`src/rtl/bus_device_port.sv`:
```
// Device-side bus endpoint: a show-ahead TX FIFO popped by the bus, and a show-ahead
// RX FIFO filled by bus pushes whose destination ID matches this device or broadcast.
module bus_device_port #(
  parameter int          pckg_sz   = 16,
  parameter int          depth     = 8,
  parameter logic [7:0]  id        = 8'd0,
  parameter logic [7:0]  broadcast = 8'b1000_1111
) (
  input  logic               clk,
  input  logic               reset,
  output logic               pndng,
  output logic [pckg_sz-1:0] D_pop,
  input  logic               pop,
  input  logic               push,
  input  logic [pckg_sz-1:0] D_push,
  input  logic               tx_wr,
  input  logic [pckg_sz-1:0] tx_data,
  output logic               tx_full,
  input  logic               rx_rd,
  output logic [pckg_sz-1:0] rx_data,
  output logic               rx_empty,
  output logic [7:0]         drop_cnt,
  output logic               err
);

  // Handshake: pndng/!rx_empty act as "valid"; a transfer happens in the cycle its
  // strobe (pop, rx_rd) is high while valid, and the head word moves after that edge.
  localparam int              PW       = $clog2(depth);
  localparam logic [PW:0]     FULL_CNT = (PW+1)'(depth);

  logic [pckg_sz-1:0] tx_mem_q [depth];
  logic [PW-1:0]      tx_wptr_q, tx_wptr_d, tx_rptr_q, tx_rptr_d;
  logic [PW:0]        tx_cnt_q, tx_cnt_d;
  logic               tx_pndng_q, tx_full_q;
  logic               tx_do_wr, tx_do_pop;

  logic [pckg_sz-1:0] rx_mem_q [depth];
  logic [PW-1:0]      rx_wptr_q, rx_wptr_d, rx_rptr_q, rx_rptr_d;
  logic [PW:0]        rx_cnt_q, rx_cnt_d;
  logic               rx_empty_q, rx_full;
  logic               rx_accept, rx_do_wr, rx_do_rd, rx_drop;
  logic [7:0]         dst;

  logic [7:0]         drop_q, drop_d;
  logic               err_q, err_d;

  always_comb begin
    tx_do_pop = pop && tx_pndng_q;
    // When full, a write is only possible because the simultaneous pop frees a slot.
    tx_do_wr  = tx_wr && (!tx_full_q || tx_do_pop);
    tx_wptr_d = tx_do_wr  ? tx_wptr_q + PW'(1) : tx_wptr_q;
    tx_rptr_d = tx_do_pop ? tx_rptr_q + PW'(1) : tx_rptr_q;
    tx_cnt_d  = tx_cnt_q;
    if (tx_do_wr && !tx_do_pop)      tx_cnt_d = tx_cnt_q + (PW+1)'(1);
    else if (!tx_do_wr && tx_do_pop) tx_cnt_d = tx_cnt_q - (PW+1)'(1);
  end

  always_comb begin
    dst       = D_push[pckg_sz-1 -: 8];
    rx_full   = (rx_cnt_q == FULL_CNT);
    rx_accept = push && ((dst == id) || (dst == broadcast));
    rx_do_rd  = rx_rd && !rx_empty_q;
    rx_do_wr  = rx_accept && (!rx_full || rx_do_rd);
    rx_drop   = rx_accept && rx_full && !rx_do_rd;
    rx_wptr_d = rx_do_wr ? rx_wptr_q + PW'(1) : rx_wptr_q;
    rx_rptr_d = rx_do_rd ? rx_rptr_q + PW'(1) : rx_rptr_q;
    rx_cnt_d  = rx_cnt_q;
    if (rx_do_wr && !rx_do_rd)      rx_cnt_d = rx_cnt_q + (PW+1)'(1);
    else if (!rx_do_wr && rx_do_rd) rx_cnt_d = rx_cnt_q - (PW+1)'(1);
  end

  always_comb begin
    drop_d = drop_q;
    if (rx_drop && (drop_q != 8'hFF)) drop_d = drop_q + 8'd1;
    err_d = err_q
          | (pop && !tx_pndng_q)
          | (tx_wr && tx_full_q && !pop)
          | (rx_rd && rx_empty_q);
  end

  always_ff @(posedge clk) begin
    if (reset) begin
      tx_wptr_q  <= '0;
      tx_rptr_q  <= '0;
      tx_cnt_q   <= '0;
      tx_pndng_q <= 1'b0;
      tx_full_q  <= 1'b0;
      rx_wptr_q  <= '0;
      rx_rptr_q  <= '0;
      rx_cnt_q   <= '0;
      rx_empty_q <= 1'b1;
      drop_q     <= '0;
      err_q      <= 1'b0;
    end else begin
      tx_wptr_q  <= tx_wptr_d;
      tx_rptr_q  <= tx_rptr_d;
      tx_cnt_q   <= tx_cnt_d;
      tx_pndng_q <= (tx_cnt_d != '0);
      tx_full_q  <= (tx_cnt_d == FULL_CNT);
      rx_wptr_q  <= rx_wptr_d;
      rx_rptr_q  <= rx_rptr_d;
      rx_cnt_q   <= rx_cnt_d;
      rx_empty_q <= (rx_cnt_d == '0);
      drop_q     <= drop_d;
      err_q      <= err_d;
    end
  end

  // Storage needs no reset: the outputs are masked to zero whenever a FIFO is empty.
  always_ff @(posedge clk) begin
    if (!reset && tx_do_wr) tx_mem_q[tx_wptr_q] <= tx_data;
    if (!reset && rx_do_wr) rx_mem_q[rx_wptr_q] <= D_push;
  end

  assign pndng    = tx_pndng_q;
  assign tx_full  = tx_full_q;
  assign D_pop    = tx_pndng_q ? tx_mem_q[tx_rptr_q] : '0;
  assign rx_empty = rx_empty_q;
  assign rx_data  = rx_empty_q ? '0 : rx_mem_q[rx_rptr_q];
  assign drop_cnt = drop_q;
  assign err      = err_q;

endmodule

```
`config.mk`:
```
export PLATFORM = ihp-sg13g2
export DESIGN_NAME = bus_device_port
export DESIGN_NICKNAME = d
export VERILOG_FILES = /design/src/rtl/bus_device_port.sv
export SDC_FILE = /design/constraint.sdc
export NUM_CORES = 1
export LEC_CHECK = 0
export CAP_MARGIN = 20
export CORE_MARGIN = 20
export CORE_UTILIZATION = 40
export CTS_CLUSTER_DIAMETER = 40
export CTS_CLUSTER_SIZE = 4
export DETAILED_ROUTE_END_ITERATION = 6
export DONT_BUFFER_PORTS = 1
export PLACE_DENSITY = 0.55
export REMOVE_ABC_BUFFERS = 1
export SLEW_MARGIN = 10
export SYNTH_ARGS = -nofsm -noshare
export SYNTH_HDL_FRONTEND = slang
export SYNTH_SLANG_ARGS = --single-unit
```
`constraint.sdc`:
```
create_clock -name clk -period 2.54 [get_ports clk]
set_clock_uncertainty 0.05 [all_clocks]
set_input_delay 0.508 -clock clk [delete_from_list [all_inputs] [get_ports clk]]
set_output_delay 0.508 -clock clk [all_outputs]
set_load 0.005 [all_outputs]
```
=== Yosys cells after proc, flatten, opt, wreduce, memory -nomap -nowiden ===
Memory sizes are Yosys's and may differ from the RTL's. A register that Yosys moved wholly into a read port is not among the register bits.
Cells that the tools add are included.
Widths: inputs -> output; s select.

* Muxes and demuxes: 14
* $add $sub $neg: 9
* Reduce and logical (&&, ||, !) cells: 34
* Bitwise gates (word level): 3
* Equality and inequality tests: 4

{| class="wikitable"
|+ Operator list
! operator !! number
|-
| $mux 16 || 2
|-
| $logic_and 1x1->1 || 18
|-
| $mux 4 || 4
|-
| $add 3x1->3 const B || 4
|-
| $mux 3 || 4
|-
| $logic_not 1->1 || 10
|-
| $add 4x1->4 const B || 2
|-
| $add 8x1->8 const B || 1
|-
| $eq 4x4->1 const B || 2
|-
| $eq 8x8->1 const B || 1
|-
| $logic_not 8->1 || 1
|-
| $ne 8x8->1 const B || 1
|-
| $sub 4x1->4 const B || 2
|-
| $logic_not 4->1 || 1
|-
| $mux 1 || 4
|-
| $reduce_bool 4->1 || 1
|-
| $logic_or 1x1->1 || 3
|-
| $or 1x1->1 || 3
|}

* Memories kept: 2
* Output and inout bits: 44
* Register bits: 32
* Bits in writable memories: 256

{| class="wikitable"
|+ Memory list
! name !! words !! bits a word !! rd ports !! clocked after Yosys merged registers in !! wr ports !! line !! RTL
|-
| rx_mem_q || 8 || 16 || 1 || 1 || 1 || 37 || <nowiki>logic [pckg_sz-1:0] rx_mem_q [depth];</nowiki>
|-
| tx_mem_q || 8 || 16 || 1 || 1 || 1 || 31 || <nowiki>logic [pckg_sz-1:0] tx_mem_q [depth];</nowiki>
|}

=== Logic depth before layout (Yosys ltp) ===
Gate-level depths: netlist of run 1.

* Depth in word-level cells: 9
* Gate-level depth with buffers: 10

=== Worst setup path before layout of run 1 ===
No wires, ideal clock.

* Path kind: input-to-reg
* Start: input D_push[15]
* End: memory rx_mem_q[3][10]
* Path slack: 811 ps
* Data arrival time: 1557 ps
* Stages on the path: 9
* Setup time: 122 ps
* Cell sequence: buf_4 -> nor4_1 -> mux2_2 -> nand3_1 -> buf_4 -> nor4_2 -> buf_4 -> buf_8 -> mux2_1

* Cells in the longest elaborated chain, start to end: 7
* Elaborated cells on any way between the ends: 8

{| class="wikitable"
|+ RTL lines
! element !! line !! RTL
|-
| start, declared || 15 || <nowiki>input logic [pckg_sz-1:0] D_push,</nowiki>
|-
| $eq 8x8->1 / $logic_not 8->1 (equally long branches) || 61 || <nowiki>rx_accept = push && ((dst == id) || (dst == broadcast));</nowiki>
|-
| $logic_or 1x1->1 (*) || 61 ||
|-
| $logic_and 1x1->1 (*) || 61 ||
|-
| $logic_and 1x1->1 (*) || 63 || <nowiki>rx_do_wr = rx_accept && (!rx_full || rx_do_rd);</nowiki>
|-
| $logic_and 1x1->1 (*) || 112 || <nowiki>if (!reset && rx_do_wr) rx_mem_q[rx_wptr_q] <= D_push;</nowiki>
|-
| $mux 1 (*) || 112 ||
|-
| $mux 1 (not written as such) (*) || 112 ||
|-
| end, declared || 37 ||
|}

Mark *: on every way between the ends. The rest lies on a longest branch, timed or not.

==> results by group, run 1 <==
Yosys
  – Mux cell area share after synthesis: 26.9%
  – Mapped Cells: 1023
  – Netlist Area Pre-Place: 25100 um2
  – Number of synthesized register bits: 294
  – Yosys warns: 1
  – Cell variety after synth: 34
  – Combinational family with the most area after synthesis: multiplexers
  – Area leader, netlist: dfrbpq_1
  – Part of the Yosys area used for sequential elements: 57.3%
  – Post-synth top area share: 57.3%
  – Syn Area/Cell: 24.6 um2
  – Xor/xnor cell area share of the yosys netlist: 0.866%
  – Compound-cell area share of the yosys netlist: 2.24%
  – Simple-Gate Fraction of Synth Area: 8.15%
  – Synth area leaders: dfrbpq_1, mux2_1, mux4_1

Cells and area
  – Area grow syn2layout: 27.5%
  – Non-filler cells, final: 1426
  – Most frequent cells in the layout: dfrbpq_1, tiehi, mux2_1, buf_16, buf_1
  – Fraction of layout cells with a size suffix above 1: 9.54%
  – Nets@finish: 1426
  – Final core area utilization: 52.1%
  – Antenna fix cells: 0

Status
  – Run status: complete, but fails checks
  – Failing checks: fanout limit

Detailed routing
  – Via count: 8035
  – Residual DRC count: 0
  – Final antenna-violating net count: 0
  – 1st-pass router iterations: 4
  – Violation count after the first detailed-route iteration: 305
  – Number of vias per cell: 5.63
  – Wire length per cell: 29.2 um
  – Final WL: 41600 um

CTS
  – Hold_buf cts: 0
  – Root buffer cell: buf_8
  – Post-CTS setup buffers: 0
  – Maximum clock insertion buffer count: 3
  – H-Tree Level Count: 4
  – Worst skew pair latency: 400 ps
  – CTS tree: done
  – Post-cts sizing count: 0
  – Worst-path clk slew: 20 ps
  – Clk sink count: 294
  – TritonCTS Buffers: 99

Die
  – I/O pins: 82
  – Initial Util: 40.8%
  – DIE AREA: 84500 um2
  – # rows: 65
  – Tapcell Cnt: 0
  – CORE AREA: 61600 um2
  – Die height: 291 um
  – Die width: 291 um

STA
  – Period utilization: 91.1%
  – Crit path time final: 2310 ps
  – # setup viols final: 0
  – FMAX: 432 MHz
  – Max-slew violations: 0
  – Slew @ Worst Pin: 460 ps
  – Max-fanout violation count: 1
  – RSZ-0062 raised after global routing: no
  – Fin. Hold Viols: 0
  – Max-slew headroom: 81.7%
  – Setup tns final: 0 ps
  – Final hold slack: 117 ps

Setup path
  – Setup crit end kind: output port
  – Cells on worst reg2reg path: 6
  – Worst EP required: 1980 ps
  – CP Launch Type: flop
  – CP Max Fanout: 8
  – Register-to-register setup slack: 700 ps
  – Arrival @ worst endpoint: 1760 ps
  – Worst reg2reg startpoint: rx_empty
  – Critical path type: flop to output port
  – Reg2reg end: rx_mem_q[6][2]

Placement
  – Detailed Place HPWL: 29600 um
  – Port bufs: 0
  – Placed Cells: 1287
  – Global placement routability congestion: 0.486

Power and ir drop
  – Net Switching: 2.63 mW
  – Pwr Total: 16.4 mW
  – Switch share: 16.1%
  – Logic pwr share: 4.7%
  – Clock power frac: 52.4%
  – Power Density: 511 nW/um2
  – Leakage Power: 2110 nW
  – Peak supply drop: 8120 uV
  – Sequential power share: 42.9%
  – Pint: 13.7 mW

Global routing
  – GRT Residual Overflow: 0
  – Vias in the first global route: 8926
  – Initial antenna violation count: 0
  – Largest net degree at the start of global routing: 46
  – First-pass GRT wire length: 63800 um
  – GRT Util Overall: 6.49%

Run
  – Max-cap check violation count: 0

Min path
  – Hold EP: drop_cnt[4]
  – Hold path startpoint: reset
  – Hold depth: 1
  – Hold WC Path Type: input port to flop
==> sequential cells by signal (all words and copies together), names as in the netlist, named ones only <==
register   count
drop_cnt       8
pndng          1
tx_cnt_q       4
rx_empty       1
tx_mem_q     128
tx_wptr_q      3
tx_rptr_q      3
rx_rptr_q      3
rx_mem_q     128
rx_wptr_q      3
tx_full        1
err            1
rx_cnt_q       4
==> power by group through the flow <==
stage	clock network, mW	logic (mW)	registers (mW)
3_5_place_dp	0	0.775	7.07
4_1_cts	8.65	0.786	7.03
2_1_floorplan	0	0.620	7.03
5_1_grt	8.87	0.861	7.06
6_report	8.58	0.773	7.02
3_3_place_gp	0	0.771	7.06
==> cell families after synthesis <==
kind of cell	count (synthesis)
DFF	294
buffers and inverters	121
and+or+nand+nor	230
other	1
xor gates and xnor gates	15
muxes	302
AOI/OAI and AO/OA	60
==> routing by layer <==
metal	global-route usage, %	wire length, um
Metal2	15.3	22100
Metal3	11.1	19500
Metal4	0	103
Metal5	0	0
==> worst max-delay path by stage <==
stage,startpoint,end,cells past startpoint
after floorplan,D_push[8],rx_mem_q[7][0],5
after global placement,D_push[14],rx_mem_q[6][2],6
after detailed placement,D_push[14],rx_mem_q[6][2],6
after CTS,flop,D_pop[9],4
after global routing,flop,D_pop[9],4
final,flop,D_pop[9],4
==> synth_stat cells <==
cell and number:
a21o_1 1, a21oi_1 46, a221oi_1 2, a22oi_1 2, and2_1 21, and3_1 7, and4_1 3, buf_1 63
buf_2 18, buf_4 20, buf_8 7, dfrbpq_1 294, inv_1 13, mux2_1 237, mux2_2 1, mux4_1 64
nand2_1 62, nand2b_1 35, nand3_1 10, nand3b_1 2, nand4_1 8, nor2_1 37, nor2b_1 14, nor3_1 14
nor3_2 1, nor4_1 5, nor4_2 3, o21ai_1 9, or2_1 2, or3_1 4, or4_1 2, tiehi 1
xnor2_1 8, xor2_1 7
==> area by class of cell <==
cell class / instances / area [um2]
clock buffer: 113 / 5100
clock inverter: 26 / 156
fill: 3178 / 29500
inverter: 13 / 70.8
multi-input combinational: 607 / 9590
sequential: 294 / 14400
tie: 294 / 2130
timing repair buffer: 79 / 617
==> critical path: stages, from the launching register on <==
cell and delay [ps]:
dfrbpq_1 370, buf_1 450, mux4_1 360, nand2_1 60, a21oi_1 110
==> through the flow <==
stage | worst slack (ps) | area, um2
2_1_floorplan | 233 | 26200
3_3_place_gp | 488 | 26800
3_5_place_dp | 383 | 26800
4_1_cts | 150 | 32100
5_1_grt | 70.5 | 32100
6_report | 227 | 32100
Note: power is estimated with default switching activity, not from simulation.
==> run 2, diff against run 1 <==
Settings changed: CORE_ASPECT_RATIO set to 1.2, PLACE_DENSITY 0.55 to 0.58, SLEW_MARGIN 10 to 15.
Clock period 2.54 ns to 2 ns, I/O delays scaled along.
==> results by group, run 2 (synthesis results as in run 1) <==
Cells and area
  – Fraction of layout cells with a size suffix above 1: 10.5% (was 9.54%)
  – Area grow syn2layout: 25.7% (was 27.5%)
  – Antenna fix cells: 0 (unchanged)
  – Most frequent cells in the layout: tiehi, dfrbpq_1, mux2_1, buf_16, mux4_1 (was dfrbpq_1, tiehi, mux2_1, buf_16, buf_1)
  – Nets@finish: 1438 (was 1426)
  – Commonest non-fill, non-tap cell in the layout: tiehi

Setup path
  – Register-to-register setup slack: 370 ps (was 700 ps)
  – Reg2reg end: tx_mem_q[7][9] (was rx_mem_q[6][2])
  – Critical path type: flop to output port (unchanged)
  – Worst reg2reg startpoint: pndng (was rx_empty)
  – Arrival @ worst endpoint: 1390 ps (was 1760 ps)
  – Cells on worst reg2reg path: 6 (unchanged)
  – CP Launch Type: flop (unchanged)
  – CP Max Fanout: 6 (was 8)
  – Worst EP required: 1550 ps (was 1980 ps)
  – Setup crit end kind: output port (unchanged)

Global routing
  – Largest net degree at the start of global routing: 41 (was 46)
  – Metal4 Usage GRT: 0% (unchanged)
  – GRT Residual Overflow: 0 (unchanged)
  – Vias in the first global route: 8838 (was 8926)
  – First-pass GRT wire length: 63400 um (was 63800 um)
  – Routing usage on Metal2: 16.1% (was 15.3%)
  – GRT Util Overall: 6.47% (was 6.49%)
  – Gr busiest metal: Metal2 (unchanged)
  – Metal3 Use GR: 10.4% (was 11.1%)
  – Initial antenna violation count: 0 (unchanged)

Run
  – Max-cap check violation count: 0 (unchanged)

Detailed routing
  – Number of vias per cell: 5.62 (was 5.63)
  – Final antenna-violating net count: 0 (unchanged)
  – Residual DRC count: 0 (unchanged)
  – Via count: 7960 (was 8035)
  – Wire length per cell: 28.9 um (was 29.2 um)
  – 1st-pass router iterations: 4 (unchanged)
  – Final WL: 40900 um (was 41600 um)
  – Violation count after the first detailed-route iteration: 267 (was 305)

CTS
  – Root buffer cell: buf_8 (unchanged)
  – Post-CTS setup buffers: 0 (unchanged)
  – H-Tree Level Count: 4 (unchanged)
  – CTS tree: done (unchanged)
  – Worst skew pair latency: 400 ps (about the same)
  – Clk sink count: 294 (unchanged)
  – Worst-path clk slew: 20 ps (about the same)
  – TritonCTS Buffers: 97 (was 99)
  – Maximum clock insertion buffer count: 3 (unchanged)

STA
  – Period utilization: 92.2%
  – Crit path time final: 1840 ps
  – FMAX: 542 MHz
  – Final hold slack: 17.6 ps (was 117 ps)
  – Setup tns final: 0 ps (unchanged)
  – # setup viols final: 0 (unchanged)
  – Max-slew headroom: 85.6% (was 81.7%)
  – Max-fanout violation count: 1 (unchanged)
  – Fin. Hold Viols: 0 (unchanged)
  – RSZ-0062 raised after global routing: no (unchanged)
  – Max-slew violations: 0 (unchanged)
  – Slew @ Worst Pin: 362 ps (was 460 ps)

Min path
  – Hold depth: 1 (unchanged)
  – Hold EP: pndng (was drop_cnt[4])
  – Hold path startpoint: reset (unchanged)
  – Hold WC Path Type: input port to flop (unchanged)

Die
  – CORE AREA: 61300 um2 (was 61600 um2)
  – Initial Util: 41.0% (was 40.8%)
  – Tapcell Cnt: 0 (unchanged)
  – Die width: 269 um (was 291 um)
  – I/O pins: 82 (unchanged)
  – DIE AREA: 84600 um2 (was 84500 um2)
  – # rows: 71 (was 65)
  – Die height: 315 um (was 291 um)

Status
  – Failing checks: fanout limit (unchanged)
  – Run status: complete, but fails checks (unchanged)

Placement
  – Global placement routability congestion: 0.489 (was 0.486)
  – Port bufs: 0 (unchanged)
  – Detailed Place HPWL: 29700 um (was 29600 um)

Power and ir drop
  – Power Density: 614 nW/um2 (was 511 nW/um2)
  – Leakage Power: 2110 nW (about the same)
  – Pwr Total: 19.4 mW (was 16.4 mW)
  – Peak supply drop: 7760 uV (was 8120 uV)
-- run 2: cell count changes in the layout (fill, tap and decap cells not counted), moves of 5 or more --
| cell | delta |
|---|---|
| buf_4 | +9 |
| buf_16 | -16 |
| inv_1 | -8 |
| buf_8 | +5 |
| buf_1 | -15 |
| buf_2 | +13 |
-- run 2: layer usage --
| metal | part of all wire, % | routed length (um) | up-vias |
|---|---|---|---|
| Metal2 | 56 | 22800 | 3490 |
| Metal1 | - | - | 4421 |
| Metal3 | 44 | 17900 | 49 |
| Metal4 | 0.31 | 126 | 0 |
| Metal5 | 0 | 0 | - |
-- run 2: power breakdown --
group | internal (mW) | switching [mW] | total, mW
Clock | 7.01 | 2.48 | 9.49
Sequential | 8.71 | 0.210 | 8.92
Combinational | 0.591 | 0.407 | 0.999
Total | 16.3 | 3.10 | 19.4
-- run 2: critical path, stage by stage, from the launching register on --
cell and delay (ps):
dfrbpq_1 180, buf_2 180, buf_2 220, mux4_1 270, nand2b_1 50, a21oi_1 100
-- run 2: what timing repair did --
| action | 4_1_cts | 5_1_grt |
|---|---|---|
| pin swaps | 0 | 0 |
| setup endpoints to repair | 11 | 9 |
| hold buffers | 1 | 1 |
| resized for setup | 2 | 3 |
| hold endpoints to repair | 6 | 3 |
-- run 2: metrics by stage --
step	instance area [um2]	util, %	setup slack (ps)	std cells
2_1_floorplan	26200	-	-199	1208
3_5_place_dp	27100	44.1	104	1299
4_1_cts	31600	51.5	60.4	1415
3_3_place_gp	27100	44.1	109	1299
6_report	31600	51.5	155	1416
5_1_grt	31600	51.5	11.1	1416
-- run 2: area by class of cell --
cell class / instances / area [um2]
flip-flops and latches: 294 / 14400
inverters: 13 / 70.8
clock inverters: 18 / 112
tie cells: 294 / 2130
multi-input cells: 607 / 9590
fillers: 3204 / 29700
repair buffers: 93 / 907
clock buffers: 97 / 4380
-- run 2: how the worst max path moves through the flow --
stage,slack [ps],endpoint,startpoint
floorplan,-200,rx_mem_q[7][0],D_push[8]
global placement,110,rx_mem_q[7][8],D_push[15]
detailed placement,100,rx_mem_q[7][11],D_push[15]
CTS,60,rx_data[14],rx_empty
global route,10,D_pop[1],flop
finish,160,D_pop[14],flop
==> run 3, diff against run 2 <==
Settings changed: CORE_MARGIN 20 to unset, REMOVE_ABC_BUFFERS 1 to unset.
==> results by group, run 3 (synthesis results as in run 1) <==
CTS
  – Maximum clock insertion buffer count: 3 (unchanged)
  – Post-CTS setup buffers: 0 (unchanged)
  – TritonCTS Buffers: 97 (unchanged)
  – H-Tree Level Count: 4 (unchanged)
  – Worst skew pair latency: 400 ps (about the same)
  – CTS tree: done (unchanged)
  – Worst-path clk slew: 20 ps (about the same)
  – Clk sink count: 294 (unchanged)
  – Root buffer cell: buf_8 (unchanged)

Cells and area
  – # fillers: 3288 (was 3204)
  – Most frequent cells in the layout: tiehi, dfrbpq_1, mux2_1, buf_16, mux4_1 (unchanged)
  – Nets@finish: 1434 (was 1438)
  – Area grow syn2layout: 25.5% (was 25.7%)
  – Fraction of layout cells with a size suffix above 1: 10.1% (was 10.5%)
  – Commonest non-fill, non-tap cell in the layout: tiehi (unchanged)
  – Antenna fix cells: 0 (unchanged)
  – Multi-input gate area: 9590 um2 (unchanged)
  – Final core area utilization: 50.8% (was 51.5%)
  – Non-filler cells, final: 1411 (was 1416)
  – FF+latch area: 14400 um2 (about the same)

Power and ir drop
  – Clock power frac: 48.9% (about the same)
  – Switch share: 16.0% (about the same)
  – Leakage Power: 2160 nW (was 2110 nW)
  – Power Density: 615 nW/um2 (was 614 nW/um2)
  – Logic pwr share: 5.2% (was 5.1%)
  – Pint: 16.3 mW (about the same)
  – Pwr Total: 19.4 mW (about the same)
  – Sequential power share: 45.9% (about the same)
  – Peak supply drop: 6500 uV (was 7760 uV)
  – Net Switching: 3.11 mW (was 3.10 mW)

Setup path
  – Register-to-register setup slack: 250 ps (was 370 ps)
  – Reg2reg end: tx_mem_q[0][1] (was tx_mem_q[7][9])
  – Arrival @ worst endpoint: 1370 ps (was 1390 ps)
  – Critical-path top delay cell: dfrbpq_2 (was mux4_1)
  – Worst reg2reg startpoint: pndng (unchanged)
  – Setup crit end kind: output port (unchanged)
  – Cells on worst reg2reg path: 6 (unchanged)
  – CP Max Fanout: 7 (was 6)
  – Critical path cell sequence: buf_8 -> buf_8 -> mux4_1 -> nand2_1 -> a21oi_1 (was buf_2 -> buf_2 -> mux4_1 -> nand2b_1 -> a21oi_1)
  – CP Launch Type: flop (unchanged)
  – Worst EP required: 1550 ps (about the same)
  – Crit-path most repeated cell: buf_8 (was buf_2)
  – Critical path type: flop to output port (unchanged)
  – Worst path max stage delay: 280 ps (was 270 ps)

Detailed routing
  – Final antenna-violating net count: 0 (unchanged)
  – Wire length per cell: 30.5 um (was 28.9 um)
  – 1st-pass router iterations: 4 (unchanged)
  – Violation count after the first detailed-route iteration: 337 (was 267)
  – Residual DRC count: 0 (unchanged)
  – Via count: 8119 (was 7960)
  – Number of vias per cell: 5.75 (was 5.62)
  – Final WL: 43000 um (was 40900 um)

Global routing
  – First-pass GRT wire length: 65300 um (was 63400 um)
  – Vias in the first global route: 8776 (was 8838)
  – GRT Residual Overflow: 0 (unchanged)
  – Largest net degree at the start of global routing: 46 (was 41)
  – GRT Util Overall: 6.99% (was 6.47%)
  – Initial antenna violation count: 0 (unchanged)

Min path
  – Hold EP: tx_cnt_q[2] (was pndng)
  – Hold depth: 1 (unchanged)
  – Hold WC Path Type: input port to flop (unchanged)
  – Hold path startpoint: reset (unchanged)

STA
  – Crit path time final: 1820 ps (was 1840 ps)
  – Setup tns final: 0 ps (unchanged)
  – Slew @ Worst Pin: 350 ps (was 362 ps)
  – FMAX: 550 MHz (was 542 MHz)
  – Fin. Hold Viols: 0 (unchanged)
  – Max-slew headroom: 86.0% (was 85.6%)
  – Max-fanout violation count: 1 (unchanged)
  – RSZ-0062 raised after global routing: no (unchanged)
  – Max-slew violations: 0 (unchanged)
  – # setup viols final: 0 (unchanged)
  – Period utilization: 90.9% (was 92.2%)

Placement
  – Port bufs: 0 (unchanged)
  – Placed Cells: 1294 (was 1299)
  – Detailed Place HPWL: 31300 um (was 29700 um)
  – Global placement routability congestion: 0.478 (was 0.489)

Die
  – Tapcell Cnt: 0 (unchanged)
  – CORE AREA: 62200 um2 (was 61300 um2)
  – # rows: 72 (was 71)
  – Die height: 310 um (was 315 um)
  – Initial Util: 40.4% (was 41.0%)
  – DIE AREA: 81700 um2 (was 84600 um2)
  – Die width: 264 um (was 269 um)
  – I/O pins: 82 (unchanged)

Status
  – Run status: complete, but fails checks (unchanged)
  – Failing checks: fanout limit (unchanged)

Run
  – Max-cap check violation count: 0 (unchanged)
[run 3: cell count changes in the layout (fill, tap and decap cells not counted), moves of 2 or more]
cell	delta
buf_8	+3
buf_4	-8
dfrbpq_2	+2
buf_2	-5
buf_1	+5
inv_1	-2
dfrbpq_1	-2
[run 3: how the worst max path moves through the flow]
stage / start / endpoint / slack, ps / cells after the start
CTS: flop / D_pop[11] / 10 / 4
floorplan: D_push[15] / rx_mem_q[3][10] / 380 / 9
global route: flop / rx_data[15] / 30 / 5
finish: flop / rx_data[1] / 180 / 5
detailed placement: D_push[14] / rx_mem_q[3][9] / 90 / 7
global placement: D_push[14] / rx_mem_q[7][7] / 80 / 7
[run 3: stage by stage]
stage               area [um2]  setup WS (ps)  hold WS [ps]
finish                   31600            182          23.0
global route             31600           29.0         0.656
CTS                      31500           13.7          1.29
detailed placement       27000           85.4           218
global placement         27000           75.2           216
floorplan                27300            379           204
[run 3: power by group through the flow]
stage	Sequential (mW)	Clock (mW)	Combinational, mW
floorplan	8.88	0	0.896
detailed placement	8.97	0	1.01
global route	8.96	9.87	1.12
finish	8.91	9.49	1.02
global placement	8.96	0	1.00
CTS	8.92	9.57	1.02
[run 3: layout make-up]
| type | instances | area share [%] |
|---|---|---|
| clock buffers | 97 | 13.9 |
| clock inverters | 17 | 0.345 |
| inverters | 13 | 0.224 |
| multi-input cells | 607 | 30.4 |
| flip-flops and latches | 294 | 45.7 |
| tie cells | 294 | 6.76 |
| repair buffers | 89 | 2.75 |
[run 3: layer usage]
layer   share of wire, %  up-vias  wire [um]  GRT usage [%]
Metal5                 0        -          0              0
Metal4               1.1        0        484         0.0310
Metal3                41       82      17500           10.4
Metal2                58     3628      25000           18.2
Metal1                 -     4409          -              -
[run 3: worst max-delay path, delay by kind of cell (launching register included)]
kind	cells	cell delay [ps]
DFF	1	280
buffers and inverters	2	250
muxes	1	250
AOI/OAI and AO/OA	1	130
and+or+nand+nor	1	50
[run 3: what timing repair did]
item                                    4_1_cts  5_1_grt
hold buffers                                  1        2
gates resized for setup                       2        4
pin swaps                                     0        0
hold endpoints to repair                      1        4
endpoints found under the setup margin        7       11
